### src/rtl/instr_sequencer.sv
// Fetch/decode/execute/writeback sequencer: walks a synchronous instruction ROM,
// drives one-hot functional-unit enables, and emits a single write strobe per instruction.
module instr_sequencer #(
  parameter int PC_W    = 4,
  parameter int TIMEOUT = 255
) (
  input  logic            clk,
  input  logic            reset,
  input  logic            start,
  output logic [PC_W-1:0] imem_addr,
  input  logic [4:0]      imem_data,
  input  logic            unit_done,
  output logic            read_from,
  output logic            write_to,
  output logic            add_en,
  output logic            scale_en,
  output logic            mult_en,
  output logic            transpose_en,
  output logic            add_or_sub,
  output logic            wr_strobe,
  output logic            busy,
  output logic            halted,
  output logic            error,
  output logic [15:0]     instr_count
);

  typedef enum logic [2:0] {
    S_IDLE, S_FETCH, S_DECODE, S_EXEC, S_WRITE, S_HALT
  } state_t;

  localparam logic [2:0] OP_ADD   = 3'b000;
  localparam logic [2:0] OP_SUB   = 3'b001;
  localparam logic [2:0] OP_SCALE = 3'b010;
  localparam logic [2:0] OP_MULT  = 3'b011;
  localparam logic [2:0] OP_TRANS = 3'b100;
  localparam logic [2:0] OP_STOP  = 3'b111;

  localparam logic [15:0]     WAIT_LAST = 16'(TIMEOUT - 1);
  localparam logic [PC_W-1:0] PC_LAST   = '1;

  state_t          state_q, state_d;
  logic [PC_W-1:0] pc_q, pc_d;
  logic [4:0]      ir_q, ir_d;
  logic [15:0]     wait_q, wait_d;
  logic [15:0]     count_q, count_d;
  logic            error_q, error_d;
  logic            read_from_q, read_from_d;
  logic            write_to_q, write_to_d;
  logic [3:0]      en_q, en_d;        // {transpose, mult, scale, add}
  logic            sub_q, sub_d;
  logic            wr_q, wr_d;
  logic            busy_q, busy_d;
  logic            halted_q, halted_d;
  logic [2:0]      opcode;

  always_comb begin
    // NOTE: every variable gets a default before the case so no path infers a latch.
    state_d     = state_q;
    pc_d        = pc_q;
    ir_d        = ir_q;
    wait_d      = wait_q;
    count_d     = count_q;
    error_d     = error_q;
    read_from_d = read_from_q;
    write_to_d  = write_to_q;

    case (state_q)
      S_IDLE, S_HALT: begin
        if (start) begin
          pc_d    = '0;
          count_d = '0;
          error_d = 1'b0;
          state_d = S_FETCH;
        end
      end
      S_FETCH: state_d = S_DECODE;
      S_DECODE: begin
        ir_d        = imem_data;
        read_from_d = imem_data[0];
        write_to_d  = imem_data[1];
        wait_d      = '0;
        case (imem_data[4:2])
          OP_ADD, OP_SUB, OP_SCALE, OP_MULT, OP_TRANS: state_d = S_EXEC;
          OP_STOP: state_d = S_HALT;
          default: begin
            error_d = 1'b1;
            state_d = S_HALT;
          end
        endcase
      end
      S_EXEC: begin
        // Completion wins over timeout when both land in the last allowed cycle.
        if (unit_done) begin
          state_d = S_WRITE;
        end else if (wait_q == WAIT_LAST) begin
          error_d = 1'b1;
          state_d = S_HALT;
        end else begin
          wait_d = wait_q + 16'd1;
        end
      end
      S_WRITE: begin
        if (count_q != 16'hFFFF) count_d = count_q + 16'd1;
        if (pc_q == PC_LAST) begin
          state_d = S_HALT;
        end else begin
          pc_d    = pc_q + 1'b1;
          state_d = S_FETCH;
        end
      end
      default: state_d = S_IDLE;
    endcase

    // Outputs are registered from the next state so they align with the state register.
    opcode = ir_d[4:2];
    en_d   = 4'b0000;
    sub_d  = 1'b0;
    if (state_d == S_EXEC) begin
      case (opcode)
        OP_ADD:   en_d = 4'b0001;
        OP_SUB:   begin en_d = 4'b0001; sub_d = 1'b1; end
        OP_SCALE: en_d = 4'b0010;
        OP_MULT:  en_d = 4'b0100;
        OP_TRANS: en_d = 4'b1000;
        default:  en_d = 4'b0000;
      endcase
    end
    wr_d     = (state_d == S_WRITE);
    busy_d   = (state_d == S_FETCH) || (state_d == S_DECODE) ||
               (state_d == S_EXEC)  || (state_d == S_WRITE);
    halted_d = (state_d == S_HALT);
  end

  // NOTE: sequential state uses non-blocking assignments so all flops update together.
  always_ff @(posedge clk or posedge reset) begin
    if (reset) begin
      state_q     <= S_IDLE;
      pc_q        <= '0;
      ir_q        <= '0;
      wait_q      <= '0;
      count_q     <= '0;
      error_q     <= 1'b0;
      read_from_q <= 1'b0;
      write_to_q  <= 1'b0;
      en_q        <= '0;
      sub_q       <= 1'b0;
      wr_q        <= 1'b0;
      busy_q      <= 1'b0;
      halted_q    <= 1'b0;
    end else begin
      state_q     <= state_d;
      pc_q        <= pc_d;
      ir_q        <= ir_d;
      wait_q      <= wait_d;
      count_q     <= count_d;
      error_q     <= error_d;
      read_from_q <= read_from_d;
      write_to_q  <= write_to_d;
      en_q        <= en_d;
      sub_q       <= sub_d;
      wr_q        <= wr_d;
      busy_q      <= busy_d;
      halted_q    <= halted_d;
    end
  end

  assign imem_addr    = pc_q;
  assign read_from    = read_from_q;
  assign write_to     = write_to_q;
  assign add_en       = en_q[0];
  assign scale_en     = en_q[1];
  assign mult_en      = en_q[2];
  assign transpose_en = en_q[3];
  assign add_or_sub   = sub_q;
  assign wr_strobe    = wr_q;
  assign busy         = busy_q;
  assign halted       = halted_q;
  assign error        = error_q;
  assign instr_count  = count_q;

endmodule

### config.mk
export PLATFORM = ihp-sg13g2
export DESIGN_NAME = instr_sequencer
export DESIGN_NICKNAME = d
export VERILOG_FILES = /design/src/rtl/instr_sequencer.sv
export SDC_FILE = /design/constraint.sdc
export NUM_CORES = 1
export LEC_CHECK = 0
export BUFFER_PORTS_ARGS = -buffer_cell sg13g2_buf_2
export CORE_MARGIN = 22
export CORE_UTILIZATION = 31
export DETAILED_ROUTE_END_ITERATION = 8
export HOLD_SLACK_MARGIN = 0.1
export REMOVE_ABC_BUFFERS = 1
export SETUP_SLACK_MARGIN = 0.05
export SLEW_MARGIN = 10
export SYNTH_ARGS = -nofsm -noshare
export SYNTH_HDL_FRONTEND = slang
export SYNTH_SLANG_ARGS = --single-unit
### constraint.sdc
create_clock -name clk -period 1.25 [get_ports clk]
set_input_delay 0 -clock clk [delete_from_list [all_inputs] [get_ports clk]]
set_output_delay 0 -clock clk [all_outputs]
set_load 0.01 [all_outputs]
After elaboration in Yosys (flattened, before gate mapping)
Index checks and enable logic that the tools add are counted.

Logic and storage cells: 88. Bits of input ports: 9. Bits in latches: 0. RAM bits: 0. Register bits: 55. Output and inout bits: 31. Memories kept: 0. ROM bits: 0.

Reduce and logical (&&, ||, !) cells: 17. $mul: 0. Order comparisons: 0. Add/sub/neg operators: 3. Div/mod/pow operators: 0. Equality and inequality tests: 29. Muxes and demuxes: 25. Bitwise operators: 0. Shift operators: 0.

Operators with widths (number): $mux W16 (4); $pmux W16 S2 (2); $add A16 B1 Y16 const B (2); $eq A3 B2 Y1 const B (8); $eq A3 B3 Y1 const B (7); $eq A16 B8 Y1 const B (1); $ne A16 B16 Y1 const B (1); $pmux W4 S4 (1); $mux W3 (5); $pmux W3 S5 (1); $ne A2 B2 Y1 const B (7); $eq A3 B1 Y1 const B (4); $mux W4 (3); $logic_not A3 Y1 (3); $reduce_and A3 Y1 (3); $pmux W4 S2 (1); $mux W1 (6); $reduce_or A6 Y1 (1); $mux W5 (1); $reduce_and A5 Y1 (1); $reduce_or A5 Y1 (1); $add A4 B1 Y4 const B (1); $eq A4 B4 Y1 const B (1); $reduce_bool A2 Y1 (2); 4 further kinds (7).

Depth between registers and ports, before layout
Gate-level depths: netlist of the first run.

Depth in word-level cells: 8. Depth in mapped cells: 7. Gate-level depth less buffers: 5.

Worst setup path before layout of the first run
OpenSTA, ideal clock, no wires.

Path type: register to register. From: register wait_q[0]. To: register wait_q[0]. Arrival time: 1.051 ns. Path buffers: 0. Period minus slack after synthesis: 1.170 ns. Stages on the path, launching flop included: 6. Data required time: 1.131 ns. Library setup time: 0.119 ns. Slack: 0.080 ns. Cell sequence: dfrbpq_1 > or4_1 > nor4_2 > a21oi_2 > o21ai_1 > mux2_2.

Cells in the longest elaborated chain, start to end: 4. Elaborated cells between the ends (all ways): 7. Those cells by class: add/sub: 1; eq/ne: 2; mux: 3; reduce/logical: 1.

Ends and longest elaborated chain: from (decl) (RTL line 44) `logic [15:0] wait_q, wait_d;`; from (signal assigned) (RTL line 154) `wait_q <= wait_d;`; $add A16 B1 Y16 (RTL line 99) `wait_d = wait_q + 16'd1;`; $mux W16 (RTL line 95) `end else if (wait_q == WAIT_LAST) begin`; $mux W16 (RTL line 93) `if (unit_done) begin`; $pmux W16 S2 (RTL line 67) `case (state_q)`.

Parallel ways exist; a longest one is shown, timed or not. The select of a mux whose other input is x is not followed. A chain may end at the register's enable or synchronous reset.

Worst setup path after layout of the first run
Same ends and word-level chain as after synthesis.

==> impl_metrics.tcl, run 1 <==
set metrics [dict create \
    start_kind "flip-flop" \
    maxCapViolations 0 \
    synth_top_area_share_pct 50.3 \
    crit_path_start "wait_q[0]" \
    ios 40 \
    tightest_slew_ps 253 \
    p_sw_share_pct 27.2 \
    fin_crit_ps 1180 \
    leakage_nw 631 \
    cts-root-buf "buf_4" \
    worstSkewPairLatency_ps 240 \
    layout.nets 457 \
    nWellTaps 0 \
    worst_hold_path_type "flip-flop to flip-flop" \
    fp.dieW_um 173 \
    syn_area_mm2 0.00516 \
    cp-end-kind "flip-flop" \
    io_buffers 39 \
    start_util_pct 32.2 \
    slew_headroom_pct 89.9 \
    nFillCells 1029 \
    synth_cell_types 32 \
    powerDensity_mw_per_mm2 801 \
    grt_usage_pct 4.68 \
    min_period_over_period_pct 94.7 \
    required_ps 1380 \
    ctsLongestPathBuffers 2 \
    finalInstanceArea_mm2 0.00634 \
    first_pass_iters 4 \
    crit_slowest_cell "or4_1" \
    drcViolationCount 0 \
    clock_skew_ps 10.2 \
    antenna_found_initial 0 \
    p_comb_share_pct 29.8 \
    seqPwrFrac_pct 57.9 \
    grt_pass1_wl_um 16600 \
    crit_fanout 3 \
    syn_inst 326 \
    gr-total-overflow 0 \
    drt_first_iter_violations 61 \
    drt-total-wl_um 10400 \
    yosys.area.top_type "dfrbpq_1" \
    syn_avg_cell_area_um2 15.8 \
    numCtsBuffers 9 \
    cts_max_level 3 \
    synth_comb_area_leader "simple AND/OR/NAND/NOR gates" \
    synthTopCellsByArea "dfrbpq_1 (50%), o21ai_1 (7.2%), a21oi_1 (5.1%), nor2_1 (3.8%), nand3_1 (3.5%)" \
    power_switching_mw 1.38 \
    die_h_um 173 \
    rsz0062_at_grt "true" \
    layout-drive-gt1-share_pct 19.6 \
    n_antenna_cell 0 \
    synthMuxAreaShare_pct 3.20 \
    clock_sinks 53 \
    synth_xor_area_share_pct 0.562 \
    timing.rr.start "wait_q[0]" \
    core_area_mm2 0.0160 \
    dpl_cell_area_mm2 0.00591 \
    first_global_vias 2680 \
    slowest_delay_ps 220 \
    hpwl_um 8020 \
    dp_slack_ps -13.6 \
    crit_chain "or4_1, nor4_2, buf_2, a21oi_2, o21ai_1, mux2_2" \
    arrival_ps 1310 \
    cp-endpoint "wait_q[0]" \
    setup_ws_ps 66.5 \
    area_growth_pct 22.8 \
    drv_fanout 0 \
    reg2reg_to "wait_q[0]" \
    synth-seq-area-share_pct 50.3 \
    cts_tree "done" \
    placed_cells 418 \
    synth_seq_cells 53 \
    ys_warn_count 1 \
    run_status "finished clean" \
    fmax_mhz 845 \
    rows 33 \
    layout.cells.non_filler 449 \
    r2r_slack_ps 70 \
    p_clk_share_pct 12.3 \
    ff2ff_path_depth 6 \
    worstSetupPathType "flip-flop to flip-flop" \
    vias 2715 \
    via_per_inst 6.05 \
    grt_start_max_net_pins 9 \
    finalMaxSlewViolations 0 \
    dieArea_mm2 0.0300 \
    clk_pin_slew_worst_paths_ps 60 \
    wl_per_cell_um 23.2 \
    peakVddDrop_uv 8110 \
    setup_viol 0 \
    synth_compound_area_share_pct 18.2 \
    antenna_left 0 \
    synthSimpleGateAreaFrac_pct 22.7 \
    finalHoldViolCount 0 \
    p_int_mw 3.69 \
    place_congestion 0.495 \
]
-- cell families (layout without fill, tap and decap cells) --
| kind of cell | count (synthesis) | count (layout) |
|---|---|---|
| buffers and inverters | 41 | 164 |
| AO/OA/AOI/OAI | 95 | 95 |
| XOR/XNOR | 2 | 2 |
| AND/OR/NAND/NOR | 126 | 126 |
| flip-flops | 53 | 53 |
| multiplexers | 9 | 9 |
-- layout make-up --
type                    count  area [um^2]  share of cell area [%]
inverters                  30          165                    2.60
clock buffers               9          131                    2.06
clock inverters             3         16.3                   0.258
repair buffers            122         1090                    17.1
multi-input cells         232         2340                    36.9
flip-flops and latches     53         2600                    41.1
-- flip-flops by register name, summed over array words and instances (netlist names) --
signal / count
instr_count: 16
wait_q: 16
ir_q: 5
en_q: 4
imem_addr: 4
state_q: 3
add_or_sub: 1
busy: 1
error: 1
halted: 1
wr_strobe: 1
-- through the flow --
step / utilization (%) / hold slack [ps] / total power [mW] / setup TNS (ps)
final: 39.5 / 306 / 5.08 / 0
after global routing: 39.5 / 316 / 5.34 / -10.5
after CTS: 38.9 / 104 / 5.06 / 0
after detailed placement: 36.9 / 200 / 4.41 / -29.5
after global placement: 36.9 / 198 / 4.37 / 0
after floorplan: - / 129 / 3.78 / -1870
-- Yosys cell counts --
| library cell | instances |
|---|---|
| a21o_1 | 11 |
| a21oi_1 | 29 |
| a21oi_2 | 2 |
| a221oi_1 | 2 |
| a22oi_1 | 10 |
| and2_1 | 7 |
| and3_1 | 1 |
| and4_1 | 2 |
| buf_1 | 5 |
| buf_2 | 5 |
| buf_4 | 1 |
| dfrbpq_1 | 53 |
| inv_1 | 30 |
| mux2_1 | 8 |
| mux2_2 | 1 |
| nand2_1 | 19 |
| nand2b_1 | 9 |
| nand3_1 | 20 |
| nand3b_1 | 3 |
| nand4_1 | 9 |
| nor2_1 | 27 |
| nor2_2 | 1 |
| nor2b_1 | 5 |
| nor3_1 | 13 |
| nor3_2 | 1 |
| nor4_1 | 3 |
| nor4_2 | 4 |
| o21ai_1 | 41 |
| or2_1 | 1 |
| or4_1 | 1 |
| xnor2_1 | 1 |
| xor2_1 | 1 |
-- repair_timing --
action,CTS,global route
pin swaps,8,13
setup buffers,6,5
gates resized for setup,6,17
hold buffers,7,1
endpoints found under the setup margin,19,38
endpoints found under the hold margin,11,2
-- critical path, delay by kind of cell (launching register included) --
family,cells,cell delay [ps]
mux,1,150
simple gates,2,340
buf+inv,1,130
compound gates,2,240
flops,1,200
-- cell usage in the layout (no fill, tap or decap), types with 2 or more instances in the layout --
cell            n
nand4_1         9
nor2_1         27
a21oi_1        26
mux2_1          8
and4_1          2
dfrbpq_1       49
buf_2          57
inv_1          32
a21oi_2         5
nand3_1        20
nand2b_1        7
nand2_1        18
and2_1          7
dfrbpq_2        4
nor3_1         13
a22oi_1        10
o21ai_1        41
buf_1          55
nor4_2          4
buf_4          10
nor4_1          3
nand2b_2        2
nor2b_1         5
dlygate4sd3_1   8
nand3b_1        3
a21o_1         11
a221oi_1        2
-- per-layer routing --
| metal | global-route usage [%] | wire length (um) | share of wire (%) | up-vias |
|---|---|---|---|---|
| Metal2 | 12.8 | 5900 | 57 | 1223 |
| Metal4 | 0.0149 | 252 | 2.4 | 0 |
| Metal1 | - | - | - | 1441 |
| Metal3 | 6.65 | 4250 | 41 | 51 |
| Metal5 | 0 | 0 | 0 | - |
-- power by group through the flow --
stage | Sequential [mW] | Clock, mW | Combinational (mW)
floorplan | 3.05 | 0 | 0.725
global route | 2.96 | 0.710 | 1.67
finish | 2.94 | 0.624 | 1.51
global placement | 2.96 | 0 | 1.41
detailed placement | 2.96 | 0 | 1.44
CTS | 2.93 | 0.652 | 1.48
-- worst min path at each step --
| stage | start | end | slack, ps | depth (start not counted) |
|---|---|---|---|---|
| finish | wait_q[4] | wait_q[4] | 310 | 1 |
| global route | imem_data[1] | ir_q[1] | 320 | 3 |
| global placement | imem_data[1] | ir_q[1] | 200 | 2 |
| CTS | reset | instr_count[6] | 100 | 2 |
| floorplan | imem_data[0] | ir_q[0] | 130 | 1 |
| detailed placement | imem_data[0] | ir_q[0] | 200 | 2 |
(Power assumes the default switching activity.)
==> run 2, diff against run 1 <==
--- a/config.mk
+++ b/config.mk
@@ -6,6 +6,7 @@
 export NUM_CORES = 1
 export LEC_CHECK = 0
 export BUFFER_PORTS_ARGS = -buffer_cell sg13g2_buf_2
+export CORE_ASPECT_RATIO = 0.9
 export CORE_MARGIN = 22
 export CORE_UTILIZATION = 31
 export DETAILED_ROUTE_END_ITERATION = 8
==> run 2 against run 1 <==
Non-clock buffer count down 1. Largest cell class unchanged. Register-to-register slack about the same. Design area barely moved. Routed wire length increased by 3.9%. Final cell count decreased by 0.22%. Power increased by 0.21%. Largest power group unchanged. Sequential share of layout area about the same. Critical endpoint is now wait_q[9]. Via count is 3.0% higher. First-iteration DRC count is 100% higher.
==> impl_metrics.tcl, run 2 (synthesis gave the netlist of run 1 again) <==
set metrics [dict create \
    metal3_length_um 4340 \
    clock_skew_ps 8.58 \
    fin_crit_ps 1190 \
    tightest_slew_ps 297 \
    ios 40 \
    worst_hold_path_type "input pin to flip-flop" \
    slew_headroom_pct 88.1 \
    finalHoldViolCount 0 \
    drt-total-wl_um 10800 \
    r2r_slack_ps 60 \
    finalMaxSlewViolations 0 \
    place_congestion 0.498 \
    gr-total-overflow 0 \
    run_status "finished clean" \
    grt_start_max_net_pins 9 \
    multi_input_area_mm2 0.00236 \
    arrival_ps 1300 \
    nFillCells 1061 \
    mostFrequentLayoutCell "buf_2" \
    drv_fanout 0 \
    start_kind "flip-flop" \
    ctsLongestPathBuffers 2 \
    cts_tree "done" \
    antenna_found_initial 0 \
    fmax_mhz 843 \
    grt_pass1_wl_um 17100 \
    powerDensity_mw_per_mm2 803 \
    wl_per_cell_um 24.1 \
    crit_chain "nand4_1, nor4_2, buf_1, a21o_1, a21oi_2, o21ai_1" \
    area_growth_pct 22.7 \
    finalInstanceArea_mm2 0.00634 \
    nWellTaps 0 \
    cts_max_level 3 \
    first_global_vias 2737 \
    start_util_pct 31.4 \
    clk_pin_slew_worst_paths_ps 60 \
    numCtsBuffers 9 \
    rows 32 \
    layout-drive-gt1-share_pct 19.9 \
    leakage_nw 656 \
    maxCapViolations 0 \
    io_buffers 39 \
    dieArea_mm2 0.0300 \
    antenna_left 0 \
    crit_fanout 4 \
    drcViolationCount 0 \
    worstSetupPathType "flip-flop to flip-flop" \
    clock_sinks 53 \
    cp-end-kind "flip-flop" \
    wl_metal2_um 6060 \
    dp_slack_ps -22.8 \
    vias 2796 \
    final_util_pct 38.6 \
    setup_ws_ps 63.4 \
    min_period_over_period_pct 94.9 \
    regArea_mm2 0.00260 \
    required_ps 1360 \
    via_per_inst 6.24 \
    layout.nets 456 \
    cts-root-buf "buf_4" \
    grt_usage_pct 4.80 \
    dpl_cell_area_mm2 0.00587 \
    crit_slowest_cell "nor4_2" \
    hpwl_um 8030 \
    core_area_mm2 0.0164 \
    setup_viol 0 \
    n_antenna_cell 0 \
    worstSkewPairLatency_ps 240 \
    first_pass_iters 5 \
    fp.dieW_um 180 \
    slowest_delay_ps 210 \
    peakVddDrop_uv 12400 \
    drt_first_iter_violations 123 \
    rsz0062_at_grt "true" \
    die_h_um 166 \
    mostFrequentLayoutCells "buf_2 (57), buf_1 (55), dfrbpq_1 (49), o21ai_1 (41), inv_1 (33)" \
    metal4_length_um 405 \
]
[run 2: power by group]
group	internal (mW)	switching (mW)	total, mW
logic	0.626	0.862	1.49
clock network	0.273	0.372	0.645
registers	2.79	0.168	2.95
[run 2: what timing repair did]
action                                 4_1_cts  5_1_grt
cloned                                       0        0
setup buffers                                2       12
gates resized for setup                      2       25
hold buffers                                 8        0
pin swaps                                    3       12
setup endpoints to repair                   11       41
endpoints found under the hold margin       15        0
[run 2: critical path, delay by kind of cell, from the launching register on]
family / cells / cell delay, ps
AO/OA/AOI/OAI: 3 / 390
AND/OR/NAND/NOR: 2 / 370
flip-flops: 1 / 200
buffers and inverters: 1 / 130
[run 2: layout make-up]
type | count | share of cell area (%)
flip-flops and latches | 53 | 41.1
multi-input cells | 232 | 37.3
repair buffers | 121 | 16.8
inverters | 30 | 2.58
clock buffers | 9 | 2.06
clock inverters | 3 | 0.258
[run 2: path summary, 6_finish.rpt]
check,startpoint,end,cells past startpoint
worst min-delay path,imem_data[0],ir_q[0],3
max in group asynchronous,reset,wait_q[3],5
worst max-delay path,wait_q[7],wait_q[9],6
worst max register to register,wait_q[7],wait_q[9],6
min in group asynchronous,reset,en_q[2],3
worst min register to register,instr_count[11],instr_count[11],2
[run 2: through the flow]
stage,power [mW],TNS [ps],std cells,hold slack [ps]
6_report,5.09,0,448,306
5_1_grt,5.34,-9.54,448,301
4_1_cts,5.03,0,436,301
3_5_place_dp,4.38,-31.6,414,201
3_3_place_gp,4.35,0,414,189
2_1_floorplan,3.78,-1870,315,129
[run 2: per-layer routing]
layer	part of all wire, %	track usage, %
Metal4	3.7	0.0450
Metal2	56	13.2
Metal5	0	0
Metal3	40	6.80
==> run 3, diff against run 2 <==
==> constraint.sdc (replaced) <==
create_clock -name clk -period 1.25 [get_ports clk]
set_input_delay 0.1875 -clock clk [delete_from_list [all_inputs] [get_ports clk]]
set_output_delay 0.1875 -clock clk [all_outputs]
set_load 0.01 [all_outputs]
==> run 3 against run 2 <==
Register-to-register slack lost 20 ps. Routed wire length shrank 4.0%. Critical path type unchanged. Worst hold slack got worse by 160 ps. Critical path depth unchanged. Design area down 2.4%. Sequential share of layout area increased by 1.1 points. Power fell by 0.54%. Largest cell class unchanged.
==> impl_metrics.tcl, run 3 (synthesis gave the netlist of run 1 again) <==
set metrics [dict create \
    clk_pin_slew_worst_paths_ps 50 \
    dieArea_mm2 0.0300 \
    worstSkewPairLatency_ps 240 \
    worstSetupPathType "flip-flop to flip-flop" \
    regArea_mm2 0.00261 \
    cts_max_level 3 \
    drv_fanout 0 \
    via_per_inst 6.25 \
    start_util_pct 31.4 \
    rsz0062_at_grt "true" \
    maxCapViolations 0 \
    worst_hold_path_type "input pin to flip-flop" \
    min_period_over_period_pct 96.2 \
    drt-total-wl_um 10400 \
    multi_input_area_mm2 0.00235 \
    numCtsBuffers 9 \
    metal4_length_um 349 \
    grt_use_metal3_pct 6.69 \
    mostFrequentLayoutCells "buf_2 (58), buf_1 (51), dfrbpq_1 (46), o21ai_1 (41), inv_1 (32)" \
    cts-root-buf "buf_4" \
    seqPwrFrac_pct 58.4 \
    fmax_mhz 832 \
    cts_tree "done" \
    p_int_mw 3.68 \
    metal3_length_um 4340 \
    clock_skew_ps 6.06 \
    p_comb_share_pct 28.9 \
    arrival_ps 1320 \
    mostFrequentLayoutCell "buf_2" \
    slew_headroom_pct 90.8 \
    rows 32 \
    start_kind "flip-flop" \
    gr-total-overflow 0 \
    core_area_mm2 0.0164 \
    powerDensity_mw_per_mm2 818 \
    grt_busiest_layer "Metal2" \
    grt_start_max_net_pins 9 \
    vias 2730 \
    grt_pass1_wl_um 16900 \
    crit_fanout 4 \
    metal2_usage_pct 13.1 \
    die_h_um 166 \
    place_congestion 0.496 \
    first_pass_iters 4 \
    power_switching_mw 1.38 \
    placed_cells 416 \
    antenna_found_initial 0 \
    run_status "finished clean" \
    grt_usage_pct 4.74 \
    fin_crit_ps 1200 \
    r2r_slack_ps 50 \
    setup_viol 0 \
    finalMaxSlewViolations 0 \
    finalSetupTns_ps 0 \
    area_growth_pct 19.7 \
    peakVddDrop_uv 6220 \
    layout.cells.non_filler 437 \
    antenna_left 0 \
    p_sw_share_pct 27.3 \
    finalHoldViolCount 0 \
    wl_metal2_um 5660 \
    cp-end-kind "flip-flop" \
    layout-drive-gt1-share_pct 21.5 \
    leakage_nw 662 \
    grtUsagemetal4_pct 0 \
    required_ps 1370 \
    first_global_vias 2689 \
    io_buffers 39 \
    nFillCells 1058 \
    ios 40 \
    tightest_slew_ps 230 \
    p_clk_share_pct 12.7 \
    nWellTaps 0 \
    drcViolationCount 0 \
    wl_per_cell_um 23.7 \
    clock_sinks 53 \
    whs_ps 145 \
    drt_first_iter_violations 125 \
    hpwl_um 8140 \
    ctsLongestPathBuffers 2 \
    layout.nets 445 \
    n_antenna_cell 0 \
    fp.dieW_um 180 \
]
## run 3: cell count changes in the layout (fill, tap and decap cells not counted), sizes merged
cell	previous run	this run
dlygate4sd3	8	0
buf	122	119
## run 3: final timing paths
check | start | to | cells past startpoint
min reg2reg | wait_q[4] | wait_q[4] | 1
min in group asynchronous | reset | en_q[0] | 2
max | wait_q[0] | wait_q[0] | 6
min | imem_data[0] | ir_q[0] | 2
max in group asynchronous | reset | instr_count[6] | 4
max reg2reg | wait_q[0] | wait_q[0] | 6
## run 3: power by group through the flow
stage               logic, mW  clock network (mW)  registers [mW]
floorplan               0.725                   0            3.05
global placement         1.38                   0            2.97
detailed placement       1.42                   0            2.98
CTS                      1.42               0.663            2.95
global route             1.63               0.715            2.99
finish                   1.46               0.642            2.96
## run 3: per-stage QoR
step                utilization [%]  worst slack (ps)  total power [mW]  area, um^2
floorplan                         -              -126              3.78        5070
global placement               35.8              31.8              4.35        5880
detailed placement             35.8             -31.5              4.40        5880
CTS                            36.9              56.5              5.03        6060
global route                   37.6              1.20              5.33        6180
finish                         37.6              47.4              5.06        6180
## run 3: critical path, cell delays in order (launching register included)
cell and delay [ps]:
dfrbpq_2 200, or4_1 220, nor4_2 170, buf_2 130, a21oi_2 60, o21ai_1 160
mux2_2 150
## run 3: cell type report
cell class,instances,share of cell area [%]
clock inverter,3,0.264
clock buffer,9,2.11
multi-input combinational,232,38.0
sequential,53,42.2
timing repair buffer,110,14.7
inverter,30,2.67
## run 3: repair_timing
| item | in CTS | in global routing |
|---|---|---|
| resized for setup | 1 | 29 |
| hold buffers | 0 | 0 |
| pin swaps | 2 | 15 |
| endpoints found under the setup margin | 11 | 37 |
| setup buffers | 3 | 6 |
## run 3: layer usage
layer / vias to the layer above / part of all wire (%)
Metal5: - / 0.22
Metal3: 69 / 42
Metal1: 1419 / -
Metal2: 1240 / 55
Metal4: 2 / 3.4
